===== config.mk =====
export PLATFORM = asap7
export DESIGN_NAME = mem_arbiter
export DESIGN_NICKNAME = d
export VERILOG_FILES = /design/src/rtl/mem_arb_pkg.sv /design/src/rtl/mem_arb_tagpipe.sv /design/src/rtl/mem_arbiter.sv
export SDC_FILE = /design/constraint.sdc
export NUM_CORES = 1
export LEC_CHECK = 0
export CAP_MARGIN = 40
export CORE_MARGIN = 1.5
export CORE_UTILIZATION = 30
export CORNER = BC
export CTS_CLUSTER_SIZE = 16
export DETAILED_ROUTE_END_ITERATION = 8
export DONT_BUFFER_PORTS = 1
export HOLD_SLACK_MARGIN = 8.0
export PLACE_DENSITY = 0.5
export SLEW_MARGIN = 10
export SYNTH_ARGS = -nofsm -noshare
export SYNTH_HDL_FRONTEND = slang
export SYNTH_HIERARCHICAL = 1
export SYNTH_MINIMUM_KEEP_SIZE = 0
export SYNTH_SLANG_ARGS = --single-unit

===== constraint.sdc =====
# times in ps, capacitances in fF
create_clock -name clk -period 200 [get_ports clk]
set_input_delay 20 -clock clk [delete_from_list [all_inputs] [get_ports clk]]
set_output_delay 20 -clock clk [all_outputs]
set_load 5 [all_outputs]

===== src/rtl/mem_arb_pkg.sv =====
// Shared types for the IF/MEM single-port memory arbiter: requester owners,
// priority states, in-flight read tags and the fetch access width.
package mem_arb_pkg;

  typedef enum logic {
    OWN_IF = 1'b0,
    OWN_D  = 1'b1
  } owner_e;

  typedef enum logic {
    PRIO_D  = 1'b0,
    PRIO_IF = 1'b1
  } state_e;

  typedef struct packed {
    logic   valid;
    owner_e owner;
  } tag_t;

  localparam logic [2:0] W_WORD = 3'b010;

endpackage


===== src/rtl/mem_arb_tagpipe.sv =====
// Fixed-latency shift register of read tags; the tail entry says which
// requester owns the memory read data arriving this cycle.
module mem_arb_tagpipe
  import mem_arb_pkg::*;
#(
  parameter int LATENCY = 1
) (
  input  logic clk,
  input  logic rst,
  input  logic push_i,
  input  logic push_d_i,
  input  logic kill_if_i,
  output logic if_done_o,
  output logic d_done_o
);

  tag_t pipe_q [LATENCY];
  tag_t pipe_d [LATENCY];
  tag_t tail;

  // Shift one stage per cycle; a kill drops every fetch tag, including the one being pushed.
  always_comb begin
    pipe_d[0].owner = push_d_i ? OWN_D : OWN_IF;
    pipe_d[0].valid = push_i && !(kill_if_i && !push_d_i);
    for (int i = 1; i < LATENCY; i++) begin
      pipe_d[i].owner = pipe_q[i-1].owner;
      pipe_d[i].valid = pipe_q[i-1].valid && !(kill_if_i && pipe_q[i-1].owner == OWN_IF);
    end
  end

  always_ff @(posedge clk) begin
    if (rst) begin
      for (int i = 0; i < LATENCY; i++) begin
        pipe_q[i] <= '0;
      end
    end else begin
      pipe_q <= pipe_d;
    end
  end

  // The tail is also subject to a same-cycle flush so no stale fetch reaches IF.
  assign tail      = pipe_q[LATENCY-1];
  assign if_done_o = tail.valid && (tail.owner == OWN_IF) && !kill_if_i;
  assign d_done_o  = tail.valid && (tail.owner == OWN_D);

endmodule


===== src/rtl/mem_arbiter.sv =====
// Single-port memory arbiter between fetch (IF) and data (MEM) stages with a
// starvation guard for fetch and tag-based routing of read responses.
module mem_arbiter
  import mem_arb_pkg::*;
#(
  parameter int LATENCY      = 1,
  parameter int STARVE_LIMIT = 4
) (
  input  logic        clk,
  input  logic        rst,
  input  logic        if_req,
  input  logic [31:0] if_addr,
  input  logic        if_flush,
  output logic        if_gnt,
  output logic        if_rvalid,
  output logic [31:0] if_rdata,
  input  logic        d_req,
  input  logic        d_we,
  input  logic [2:0]  d_width,
  input  logic [31:0] d_addr,
  input  logic [31:0] d_wdata,
  output logic        d_gnt,
  output logic        d_rvalid,
  output logic [31:0] d_rdata,
  output logic        mem_we,
  output logic [2:0]  mem_width,
  output logic [31:0] mem_addr,
  output logic [31:0] mem_wdata,
  input  logic [31:0] mem_rdata
);

  localparam logic [3:0] LIMIT = 4'(STARVE_LIMIT);

  state_e      state_q, state_d;
  logic [3:0]  starve_q, starve_d;
  logic [31:0] addr_q, if_rdata_q, d_rdata_q;
  logic        if_win, d_win, if_done, d_done;
  logic        unused_addr_bits;

  assign unused_addr_bits = ^{if_addr[1:0], d_addr[1:0]};

  always_comb begin
    if_win = 1'b0;
    d_win  = 1'b0;
    if (rst) begin
      if_win = 1'b0;
      d_win  = 1'b0;
    end else if (state_q == PRIO_IF) begin
      if_win = if_req;
      d_win  = d_req && !if_req;
    end else begin
      d_win  = d_req;
      if_win = if_req && !d_req;
    end
  end

  assign if_gnt = if_win;
  assign d_gnt  = d_win;

  // Count consecutive denied fetch cycles; reaching the limit hands IF priority for one grant.
  always_comb begin
    starve_d = 4'd0;
    state_d  = state_q;
    if (if_req && !if_win) begin
      starve_d = (starve_q >= LIMIT) ? LIMIT : starve_q + 4'd1;
    end else begin
      starve_d = 4'd0;
    end
    case (state_q)
      PRIO_D:  state_d = (starve_d == LIMIT) ? PRIO_IF : PRIO_D;
      PRIO_IF: state_d = (if_win || !if_req) ? PRIO_D : PRIO_IF;
      default: state_d = PRIO_D;
    endcase
  end

  always_comb begin
    mem_we    = 1'b0;
    mem_width = 3'b000;
    mem_addr  = addr_q;
    mem_wdata = 32'h0000_0000;
    if (rst) begin
      mem_addr = 32'h0000_0000;
    end else if (if_win) begin
      mem_width = W_WORD;
      mem_addr  = {2'b00, if_addr[31:2]};
    end else if (d_win) begin
      mem_we    = d_we;
      mem_width = d_width;
      mem_addr  = {2'b00, d_addr[31:2]};
      mem_wdata = d_wdata;
    end else begin
      mem_addr = addr_q;
    end
  end

  mem_arb_tagpipe #(
    .LATENCY (LATENCY)
  ) u_tagpipe (
    .clk       (clk),
    .rst       (rst),
    .push_i    (if_win || (d_win && !d_we)),
    .push_d_i  (d_win),
    .kill_if_i (if_flush),
    .if_done_o (if_done),
    .d_done_o  (d_done)
  );

  assign if_rvalid = !rst && if_done;
  assign d_rvalid  = !rst && d_done;
  assign if_rdata  = rst ? 32'h0000_0000 : (if_rvalid ? mem_rdata : if_rdata_q);
  assign d_rdata   = rst ? 32'h0000_0000 : (d_rvalid ? mem_rdata : d_rdata_q);

  always_ff @(posedge clk) begin
    if (rst) begin
      state_q    <= PRIO_D;
      starve_q   <= 4'd0;
      addr_q     <= 32'h0000_0000;
      if_rdata_q <= 32'h0000_0000;
      d_rdata_q  <= 32'h0000_0000;
    end else begin
      state_q    <= state_d;
      starve_q   <= starve_d;
      addr_q     <= mem_addr;
      if_rdata_q <= if_rdata;
      d_rdata_q  <= d_rdata;
    end
  end

endmodule


# Yosys cells after proc, flatten, opt, wreduce, memory -nomap -nowiden
# Index checks and enable logic that the tools add are counted.
# classes
n_mux	26
n_reduce_logical	21
eq_ne	1
bitwise	2
magnitude_cmp	1
addsub	1
# ops
op	n
two-way mux 32 bit	10
logical AND 1 bit	11
two-way mux 1 bit	10
two-way mux 3 bit	3
logical NOT 1 bit	8
two-way mux 4 bit	2
adder 4 x 1 -> 4 bit, second input constant	1
== test 4 x 3 -> 1 bit, second input constant	1
>= comparator 4 x 3 -> 1 bit, second input constant	1
logical OR 1 bit	2
inverter 1 bit	2
one-hot mux 1 bit (2 select lines)	1
# word_totals
reg_bits	103
input_bits	137
elab_cells	59

# Depth between registers and ports, before layout
# Gate-level depths: netlist of run 1.
# logic_depth
depth_word	10
mapped_depth	6

# By module
# Netlist of run 1, hierarchy kept.
# by_module_without_submodules
mod	n_inst	seq_area_each_um2	area_each_um2	cells_each
mem_arbiter	1	29.160	74.679	537
mem_arb_tagpipe	1	0.583	1.108	9

# Worst setup path after synthesis of run 1
# Ideal clock, no wire load.
# synth_path
path_type	reg-to-output
from	register u_tagpipe/pipe_q[1] (netlist name)
to	output port if_rdata[0]
path_slack_ps	18.8
stages_incl_launch_ff	7
arrival_time_ps	161.2
required_ps	180.0
n_path_buf	2
cell_sequence	DFFHQNx1 INVx1 AND3x1 INVx1 BUFx2 BUFx2 OA211x2
# synth_via
elab_chain_cells	5
# synth_lines
element	line_no	source
start: declaration	mem_arb_tagpipe.sv:17	tag_t pipe_q [LATENCY];
start signal: assignment	mem_arb_tagpipe.sv:37	pipe_q <= pipe_d;
logical AND 1 bit (2 in series)	mem_arb_tagpipe.sv:43	assign if_done_o = tail.valid && (tail.owner == OWN_IF) && !kill_if_i;
named net if_done	mem_arbiter.sv:37	logic if_win, d_win, if_done, d_done;
logical AND 1 bit	mem_arbiter.sv:108	assign if_rvalid = !rst && if_done;
two-way mux 32 bit (2 in series)	mem_arbiter.sv:110	assign if_rdata = rst ? 32'h0000_0000 : (if_rvalid ? mem_rdata : if_rdata_q);
end: declaration	mem_arbiter.sv:16	output logic [31:0] if_rdata,
# The timed path passes the listed nets, and every way through them passes these cells.

# Worst setup path in the final report of run 1
# layout_path
from	register u_tagpipe/pipe_q[1] (netlist name)
to	output port if_rdata[10]
# The elaborated chain is that of the path after synthesis.

==> key figures, run 1 <==
Place
  – Detailed placer's ending HPWL: between 1000 and 1500 µm
  – Port bufs: 0
  – RePlAce Congestion: between 0.5 and 0.6
  – Placement Setup Slack: around 18 ps

Timing
  – Post-Route Setup TNS: -1999 ps
  – Worst-Margin Slew: between 100 and 150 ps
  – RSZ-0062 raised after global routing: true
  – Final setup vio count: roughly 130
  – Final slew viol count: 0
  – Minimum clock period: 224.0 ps
  – Final setup margin: -23.95 ps
  – Period utilization: 112.0%
  – Headroom to the max-slew limit: approximately three fifths
  – Fmax: 4.465 GHz
  – Max Clock Skew: about 3.3 ps
  – Hold Fails Final Rpt: 0

CTS
  – Total CTS buffers: 9
  – Clock sinks: around 100
  – Clk buf depth: 2
  – Worst skew pair latency: 51 ps
  – Worst-path clk slew: between 20 and 25 ps
  – CTS tree: built
  – Clk root buf: BUFx4
  – H-tree level count: 3

Drt
  – DR pass1 iterations: 4
  – Drt total wl: ~2600 µm
  – DRT antenna net count: 0
  – Routed wire length per instance: approximately 2.7 µm
  – DRC viols: 0
  – DR vias: ~7300
  – DRT iter0 DRCs: 209
  – Post-DR vias/cell: between 7 and 8

Setup path
  – Worst Setup Start Kind: register
  – Worst EP arrival: between 200 and 250 ps
  – Worst r2r dst: addr_q[10]
  – Required time worst endpoint: approximately 180 ps
  – R2R depth: 7
  – Crit Path Max Fanout: 8
  – Kind of critical path: reg2out
  – RR Startpoint: state_q
  – Reg2Reg Setup Slack: ~0.70 ps
  – Worst setup EP type: output pin

Worst hold path
  – Hold EP: addr_q[17]
  – Hold Startpoint: d_addr[19]
  – HP Class: in2reg
  – Hold path cells: 3

Run status
  – Status: finished, violations left
  – Failing checks: setup timing

Synthesis
  – Mean Syn Cell Area: around 0.14 µm²
  – Post-synthesis simple-gate area fraction: 14.31%
  – Synthesized flop and latch total: 102
  – Mapped Cells: 546
  – Post-synth cell types: 26
  – Adder-cell share of the synthesized area: 0%
  – Register area share after synthesis: roughly two fifths
  – Complex-gate fraction of the synthesized area: a little over a third
  – Synth Warn #: 33
  – Syn_nets: between 600 and 700
  – Main combinational cell family by area after synthesis: compound AO/OA/AOI/OAI gates
  – Post-synthesis xor/xnor area fraction: 0.2116%
  – Mapped cell area: around 76 µm²

Global route
  – Vias in the first global route: between 5000 and 6000
  – All-Layer GR Usage: under 10%
  – First-pass GRT wire length: 3458 µm
  – Total gr overflow: 0
  – Largest net degree at the start of global routing: 58

Layout
  – Most frequent cells in the layout: BUFx2 (297), OA211x2 (132), DFFHQNx1 (101)
  – Most common cell after layout, fill and taps aside: BUFx2
  – Nets: between 900 and 1000
  – Antenna cell count: 0
  – Filler cells: between 1000 and 1500
  – Share of cells above drive strength 1: a little under three quarters
  – Register Area: about 30 µm²
  – Syn-to-layout area delta: 41.09%
  – Multi-input logic area: 42.76 µm²

Run
  – MaxCap Viol Count: 0

Power and ir drop
  – Switching Power: 512.0 µW
  – Leak Pwr: approximately 73 nW
  – Clock share of power: 27.1%
  – Comb power frac: around a quarter
  – Max VDD drop: roughly 4.3 mV
  – Int Power: roughly 1.2 mW
  – Switch share: approximately 31%
  – Flop pwr share: 48.4%
  – Power per Cell Area: about 16000 nW/µm²

Floorplanning
  – Chip width: around 19 µm
  – Die Y: 18.89 µm
  – Number of core rows: between 50 and 60
  – Placeable Area: 248.6 µm²
  – Top Ports: between 200 and 300
  – Die Area: ~360 µm²
  – Starting Density: between 30% and 40%
registers in the layout, summed over array words and instances, names as in the netlist:
register,count
addr_q,32
d_rdata_q,32
if_rdata_q,32
starve_q,3
u_tagpipe/pipe_q,2
state_q,1
metrics by stage:
stage	utilization [%]	cell area (µm²)	total power [mW]	hold WS, ps	cells
floorplan	-	75.79	1.069	24.09	546
global placement	30.38	75.52	1.064	21.87	620
detailed placement	30.38	75.52	1.066	21.85	620
CTS	37.94	94.32	1.592	-26.78	800
global route	43.01	106.9	1.710	-2.701	966
finish	43.01	106.9	1.664	0.4722	966
how the worst max path moves through the flow:
| stage | to | start | depth (start not counted) |
|---|---|---|---|
| 5_1_grt | if_rdata[10] | u_tagpipe/pipe_q[1] | 6 |
| 3_3_place_gp | if_rdata[2] | u_tagpipe/pipe_q[1] | 6 |
| 6_report | if_rdata[10] | u_tagpipe/pipe_q[1] | 6 |
| 3_5_place_dp | if_rdata[2] | u_tagpipe/pipe_q[1] | 6 |
| 4_1_cts | if_rdata[22] | u_tagpipe/pipe_q[1] | 6 |
| 2_1_floorplan | if_rdata[0] | u_tagpipe/pipe_q[1] | 6 |
cell type report:
class | instances | area share (%)
clock buffers | 10 | 0.9681
repair buffers | 338 | 25.43
inverters | 35 | 1.568
repair inverters | 1 | 0.05454
well taps | 116 | 3.163
multi-input cells | 358 | 39.99
clock inverters | 6 | 0.9954
flip-flops and latches | 102 | 27.83
cells in the mapped netlist, drive strengths merged:
cell type | number | share of area (%)
OA211 | 130 | 20
BUF | 61 | 7.7
AND2 | 38 | 4.4
OA21 | 9 | 1.2
OR2 | 1 | 0.23
INV | 35 | 2.1
OR3 | 1 | 0.12
AND4 | 2 | 0.27
OAI21 | 1 | 0.15
AO32 | 30 | 4.6
XOR2 | 1 | 0.21
NAND2 | 65 | 7.6
DFFHQN | 102 | 39
AO22 | 54 | 10
AO21 | 3 | 0.35
NOR2 | 9 | 1.1
AND3 | 4 | 0.62
repair_timing:
item	in CTS	in global routing
hold endpoints to repair	102	76
pin swaps	50	51
resized for setup	96	8
endpoints found under the setup margin	132	132
gates cloned	21	3
hold buffers	135	162
setup buffers	8	1
power by group through the flow:
stage	logic (mW)	registers [mW]	clock network (mW)
finish	0.406	0.806	0.452
global route	0.419	0.808	0.484
CTS	0.325	0.806	0.461
detailed placement	0.229	0.836	0
global placement	0.228	0.836	0
floorplan	0.233	0.836	0
critical path: stages (launching register included):
cell      delay, ps
DFFHQNx1         44
INVx1             9
AND3x4           22
INVx6            11
BUFx12f          17
NAND2x1           8
OA211x2          34
cell families after synthesis:
kind of cell    after synthesis
xor+xnor                      1
flops                       102
buf+inv                      96
compound gates              227
simple gates                120
metal layers:
layer	up-vias	GRT usage (%)	wire, µm
M4	185	4.740	407
M2	3792	15.57	857
M3	722	13.54	1205
M5	2	3.407	162
M7	-	0	0
M6	0	0	0
M1	2642	-	-
(Power assumes the default switching activity.)
==> inputs of run 2 (changes only) <==
- CELL_PAD_IN_SITES_DETAIL_PLACEMENT: not set -> 0
- CELL_PAD_IN_SITES_GLOBAL_PLACEMENT: not set -> 1
- GPL_ROUTABILITY_DRIVEN: not set -> 1
- PLACE_DENSITY: 0.5 -> 0.61
==> key figures, run 2 (same netlist as run 1, synthesis figures left out) <==
Run status
  – Status: finished, violations left (unchanged)
  – Failing checks: setup timing (unchanged)

Timing
  – Headroom to the max-slew limit: 72.07% (was 59.59%)
  – Max Clock Skew: 4.364 ps (was 3.251 ps)
  – Hold Fails Final Rpt: 0 (unchanged)
  – Final setup vio count: 130 (was 132)
  – Final setup margin: -31.76 ps (was -23.95 ps)
  – Minimum clock period: 231.8 ps (was 224.0 ps)
  – Post-Route Setup TNS: -2758 ps (was -1999 ps)
  – Fmax: 4.315 GHz (was 4.465 GHz)
  – Final slew viol count: 0 (unchanged)
  – Period utilization: 115.9% (was 112.0%)
  – WHS: 1.254 ps (was 0.4722 ps)
  – RSZ-0062 raised after global routing: true (unchanged)
  – Worst-Margin Slew: 89.36 ps (was 129.3 ps)

Drt
  – DRT antenna net count: 0 (unchanged)
  – DRT iter0 DRCs: 242 (was 209)
  – DR pass1 iterations: 4 (unchanged)
  – M4 wire length: 401 µm (was 407 µm)
  – Drt total wl: 2663 µm (was 2633 µm)
  – Post-DR vias/cell: 7.546 (was 7.601)
  – Routed wire length per instance: 2.740 µm (was 2.726 µm)
  – DR vias: 7335 (was 7343)
  – WL M2: 870 µm (was 857 µm)
  – DRC viols: 0 (unchanged)
  – M3 wire length: 1224 µm (was 1205 µm)

Power and ir drop
  – Max VDD drop: 4.706 mV (was 4.265 mV)
  – Tot Pwr: 1.650 mW (was 1.664 mW)
  – Leak Pwr: 76.45 nW (was 73.16 nW)
  – Power per Cell Area: 15190 nW/µm² (was 15570 nW/µm²)
  – Switch share: 30.96% (was 30.76%)
  – Clock share of power: 26.5% (was 27.1%)
  – Switching Power: 510.9 µW (was 512.0 µW)
  – Comb power frac: 24.6% (was 24.4%)
  – Int Power: 1.139 mW (was 1.152 mW)
  – Flop pwr share: 48.9% (was 48.4%)

Setup path
  – Sequence of cells on the critical path: BUFx3 -> OR2x6 -> AO32x1 -> AO22x2 (was INVx1 -> AND3x4 -> INVx6 -> BUFx12f -> NAND2x1 -> OA211x2)
  – Worst setup EP type: output pin (unchanged)
  – Required time worst endpoint: 180 ps (about the same)
  – Kind of critical path: reg2out (unchanged)
  – Critical Path Max Stage Delay: 62 ps (was 44 ps)
  – Worst EP arrival: 212 ps (was 204 ps)
  – Crit Path Max Fanout: 8 (unchanged)
  – CP max-delay cell: DFFHQNx2 (was DFFHQNx1)
  – Worst Setup Start Kind: register (unchanged)

Layout
  – Biggest regs: addr_q (32), d_rdata_q (32), if_rdata_q (32) (unchanged)
  – Multi-input logic area: 43.54 µm² (was 42.76 µm²)
  – Most common cell after layout, fill and taps aside: BUFx2 (unchanged)
  – Antenna cell count: 0 (unchanged)
  – Nets: 989 (was 982)
  – Register Area: 29.76 µm² (unchanged)
  – Share of cells above drive strength 1: 73.25% (was 71.53%)
  – Filler cells: 1076 (was 1126)
  – Most frequent cells in the layout: BUFx2 (297), OA211x2 (131), DFFHQNx1 (101) (was BUFx2 (297), OA211x2 (132), DFFHQNx1 (101))
  – Final Instance Area: 108.6 µm² (was 106.9 µm²)
  – Number of non-filler instances in the completed layout: 972 (was 966)
  – Syn-to-layout area delta: 43.32% (was 41.09%)

Place
  – RePlAce Congestion: 0.5523 (was 0.5238)
  – Port bufs: 0 (unchanged)
  – Placed Instance Area: 75.39 µm² (was 75.52 µm²)
  – Detailed placer's ending HPWL: 1421 µm (was 1437 µm)
  – Placed cell count: 619 (was 620)

CTS
  – Clk root buf: BUFx4 (unchanged)
  – Clock sinks: 102 (unchanged)
  – H-tree level count: 3 (unchanged)
  – Total CTS buffers: 9 (unchanged)
  – Worst skew pair latency: 51 ps (about the same)
  – Worst-path clk slew: 25 ps (about the same)
  – Clk buf depth: 2 (unchanged)
  – CTS tree: built (unchanged)

Floorplanning
  – Number of core rows: 58 (unchanged)
  – Chip width: 18.89 µm (unchanged)
  – Placeable Area: 248.6 µm² (unchanged)
  – Top Ports: 273 (unchanged)
  – Die Area: 357.0 µm² (unchanged)
  – Die Y: 18.89 µm (unchanged)
  – Starting Density: 30.48% (unchanged)

Global route
  – Total gr overflow: 0 (unchanged)
  – Largest net degree at the start of global routing: 69 (was 58)
  – All-Layer GR Usage: 7.354% (was 7.525%)
  – First-pass GRT wire length: 3396 µm (was 3458 µm)
  – Vias in the first global route: 5940 (was 5964)

Worst hold path
  – HP Class: in2reg (unchanged)

Run
  – MaxCap Viol Count: 0 (unchanged)
==> run 2: area by class of cell <==
class | instances | share of cell area [%]
Clock buffer | 9 | 0.8456
Timing Repair Buffer | 345 | 25.99
Timing Repair inverter | 2 | 0.2148
Multi-Input combinational cell | 357 | 40.08
Tap cell | 116 | 3.114
Inverter | 35 | 1.557
Sequential cell | 102 | 27.40
Clock inverter | 6 | 0.8054
==> run 2: final timing paths <==
kind,from,to,slack (ps),cells after the start
min,d_addr[11],addr_q[9],1,3
max,state_q,mem_addr[7],-32,4
max reg2reg,state_q,u_tagpipe/pipe_q[1],4,6
min reg2reg,addr_q[31],addr_q[31],39,1
==> run 2: metal layers <==
metal / track usage, % / share of wire [%] / vias to the layer above
M7: 0 / 0 / -
M6: 0 / 0 / 0
M5: 3.407 / 6.3 / 0
M4: 4.676 / 15 / 177
M3: 13.42 / 46 / 697
M2: 14.87 / 33 / 3809
M1: - / - / 2652
==> run 2: power by group through the flow <==
stage | clock [mW] | sequential [mW] | combinational, mW
6_report | 0.437 | 0.807 | 0.406
4_1_cts | 0.448 | 0.806 | 0.309
3_3_place_gp | 0 | 0.836 | 0.227
2_1_floorplan | 0 | 0.836 | 0.233
3_5_place_dp | 0 | 0.836 | 0.228
5_1_grt | 0.467 | 0.809 | 0.418
==> run 2: what timing repair did <==
action	4_1_cts	5_1_grt
setup buffers	7	10
endpoints found under the hold margin	102	75
cloned	16	10
hold buffers	133	163
resized for setup	71	61
endpoints found under the setup margin	131	131
pin swaps	28	49
==> run 2: per-stage QoR <==
step | worst slack (ps) | utilization (%)
after floorplan | 18.80 | -
after global placement | 19.26 | 30.32
after detailed placement | 18.79 | 30.32
after CTS | -26.95 | 37.05
after global routing | -37.82 | 43.69
final | -31.76 | 43.69
==> run 2: worst max-delay path: cells and delay by family, from the launching register on <==
family / cells / cell delay, ps
AO/OA/AOI/OAI: 2 / 52
buffers and inverters: 1 / 22
flip-flops: 1 / 62
AND/OR/NAND/NOR: 1 / 20
==> inputs of run 3 (changes only) <==
- SKIP_LAST_GASP: not set -> 1
- clock period: 200 -> 220 ps (I/O delays scaled with it)
==> key figures, run 3 (same netlist as run 1, synthesis figures left out) <==
Run status
  – Status: finished, violations left (unchanged)
  – Failing checks: setup timing (unchanged)

Timing
  – Headroom to the max-slew limit: 46.74% (was 72.07%)
  – Period utilization: 107.2%
  – Max Clock Skew: 3.221 ps (was 4.364 ps)
  – WHS: 9.932 ps (was 1.254 ps)
  – Fmax: 4.242 GHz
  – Post-Route Setup TNS: -610.9 ps (was -2758 ps)
  – Hold Fails Final Rpt: 0 (unchanged)
  – Final setup vio count: 86 (was 130)
  – Final setup margin: -15.75 ps (was -31.76 ps)
  – Minimum clock period: 235.7 ps
  – Worst-Margin Slew: 170.4 ps (was 89.36 ps)
  – RSZ-0062 raised after global routing: true (unchanged)
  – Final slew viol count: 0 (unchanged)

Place
  – Port bufs: 0 (unchanged)
  – Placed cell count: 614 (was 619)
  – Placement Setup Slack: 31.20 ps (was 18.79 ps)
  – RePlAce Congestion: 0.5432 (was 0.5523)
  – Detailed placer's ending HPWL: 1379 µm (was 1421 µm)

Drt
  – DR pass1 iterations: 4 (unchanged)
  – DRT antenna net count: 0 (unchanged)
  – Drt total wl: 2631 µm (was 2663 µm)
  – Routed wire length per instance: 2.738 µm (was 2.740 µm)
  – Post-DR vias/cell: 7.650 (was 7.546)
  – DRC viols: 0 (unchanged)
  – DR vias: 7352 (was 7335)
  – DRT iter0 DRCs: 223 (was 242)

Layout
  – Number of non-filler instances in the completed layout: 961 (was 972)
  – Share of cells above drive strength 1: 72.31% (was 73.25%)
  – Antenna cell count: 0 (unchanged)
  – Nets: 977 (was 989)
  – Most common cell after layout, fill and taps aside: BUFx2 (unchanged)
  – Biggest regs: addr_q (32), d_rdata_q (32), if_rdata_q (32) (unchanged)
  – Most frequent cells in the layout: BUFx2 (289), OA211x2 (131), DFFHQNx1 (101) (was BUFx2 (297), OA211x2 (131), DFFHQNx1 (101))
  – Syn-to-layout area delta: 41.27% (was 43.32%)
  – Core Util, Final: 43.06% (was 43.69%)

Power and ir drop
  – Max VDD drop: 4.283 mV (was 4.706 mV)
  – Leak Pwr: 74.05 nW (was 76.45 nW)
  – Power per Cell Area: 14150 nW/µm² (was 15190 nW/µm²)

CTS
  – Worst skew pair latency: 50 ps (was 51 ps)
  – Clk buf depth: 2 (unchanged)
  – Worst-path clk slew: 25 ps (about the same)
  – H-tree level count: 3 (unchanged)
  – Clk root buf: BUFx4 (unchanged)
  – Total CTS buffers: 9 (unchanged)
  – CTS tree: built (unchanged)
  – Clock sinks: 102 (unchanged)

Floorplanning
  – Die Area: 357.0 µm² (unchanged)
  – Die Y: 18.89 µm (unchanged)
  – Top Ports: 273 (unchanged)
  – Placeable Area: 248.6 µm² (unchanged)
  – Chip width: 18.89 µm (unchanged)
  – Number of core rows: 58 (unchanged)
  – Starting Density: 30.48% (unchanged)

Setup path
  – Crit Path Max Fanout: 111 (was 8)
  – Worst Setup Start Kind: input pin (was register)
  – Critical Path Max Stage Delay: 77 ps (was 62 ps)
  – Required time worst endpoint: 198 ps (was 180 ps)
  – CP max-delay cell: OA211x2 (was DFFHQNx2)
  – Sequence of cells on the critical path: BUFx2 -> INVx3 -> BUFx10 -> OA211x2 (was BUFx3 -> OR2x6 -> AO32x1 -> AO22x2)
  – Kind of critical path: in2out (was reg2out)
  – Worst setup EP type: output pin (unchanged)
  – Worst EP arrival: 214 ps (was 212 ps)

Global route
  – All-Layer GR Usage: 7.183% (was 7.354%)
  – Vias in the first global route: 5816 (was 5940)
  – Largest net degree at the start of global routing: 112 (was 69)
  – First-pass GRT wire length: 3311 µm (was 3396 µm)
  – Total gr overflow: 0 (unchanged)

Worst hold path
  – HP Class: in2reg (unchanged)

Run
  – MaxCap Viol Count: 0 (unchanged)
==> run 3: cell count changes in the layout (fill, tap and decap cells not counted), moves of 4 or more <==
cell	previous run	this run
NAND2x2	18	12
AND2x2	3	16
AND2x4	35	22
BUFx2	297	289
BUFx6f	21	17
NAND2x1	47	53
==> run 3: where the power goes <==
group          switching, mW  internal (mW)
Clock                  0.283          0.131
Sequential           0.00971          0.724
Combinational          0.179          0.188
==> run 3: layout make-up <==
cell class | count | area, µm²
clock buffer | 10 | 0.9914
timing repair buffer | 334 | 27.59
tap | 116 | 3.383
sequential | 102 | 29.76
fill | 1053 | 141.6
multi-input combinational | 357 | 42.49
timing repair inverter | 1 | 0.07290
inverter | 35 | 1.691
clock inverter | 6 | 1.094
==> run 3: path summary, 6_finish.rpt <==
kind / end / cells after the start / slack (ps) / startpoint
worst max-delay path: if_rdata[14] / 4 / -16 / rst
worst min-delay path: addr_q[31] / 4 / 10 / rst
worst max register to register: u_tagpipe/pipe_q[1] / 9 / 7 / state_q
worst min register to register: addr_q[30] / 1 / 40 / addr_q[30]
==> run 3: stage by stage <==
step	instance area (µm²)	power [mW]
5_1_grt	107.1	1.548
2_1_floorplan	75.79	0.9717
6_report	107.1	1.515
4_1_cts	89.89	1.422
3_3_place_gp	74.84	0.9642
3_5_place_dp	74.84	0.9654
==> run 3: layer usage <==
metal | track usage [%] | wire length (µm)
M2 | 14.95 | 881
M3 | 12.74 | 1206
M4 | 4.568 | 383
M5 | 3.352 | 159
M6 | 0 | 0
M7 | 0 | 0
==> run 3: critical path: cells and delay by family <==
kind	cells	cell delay (ps)
buffers and inverters	3	60
AOI/OAI and AO/OA	1	77
==> run 3: timing repair <==
action                                 4_1_cts  5_1_grt
hold buffers                               131      156
setup buffers                                3       16
setup endpoints to repair                  117      129
pin swaps                                   11       48
endpoints found under the hold margin      102       73
gates resized for setup                     53       56
gates cloned                                13       12
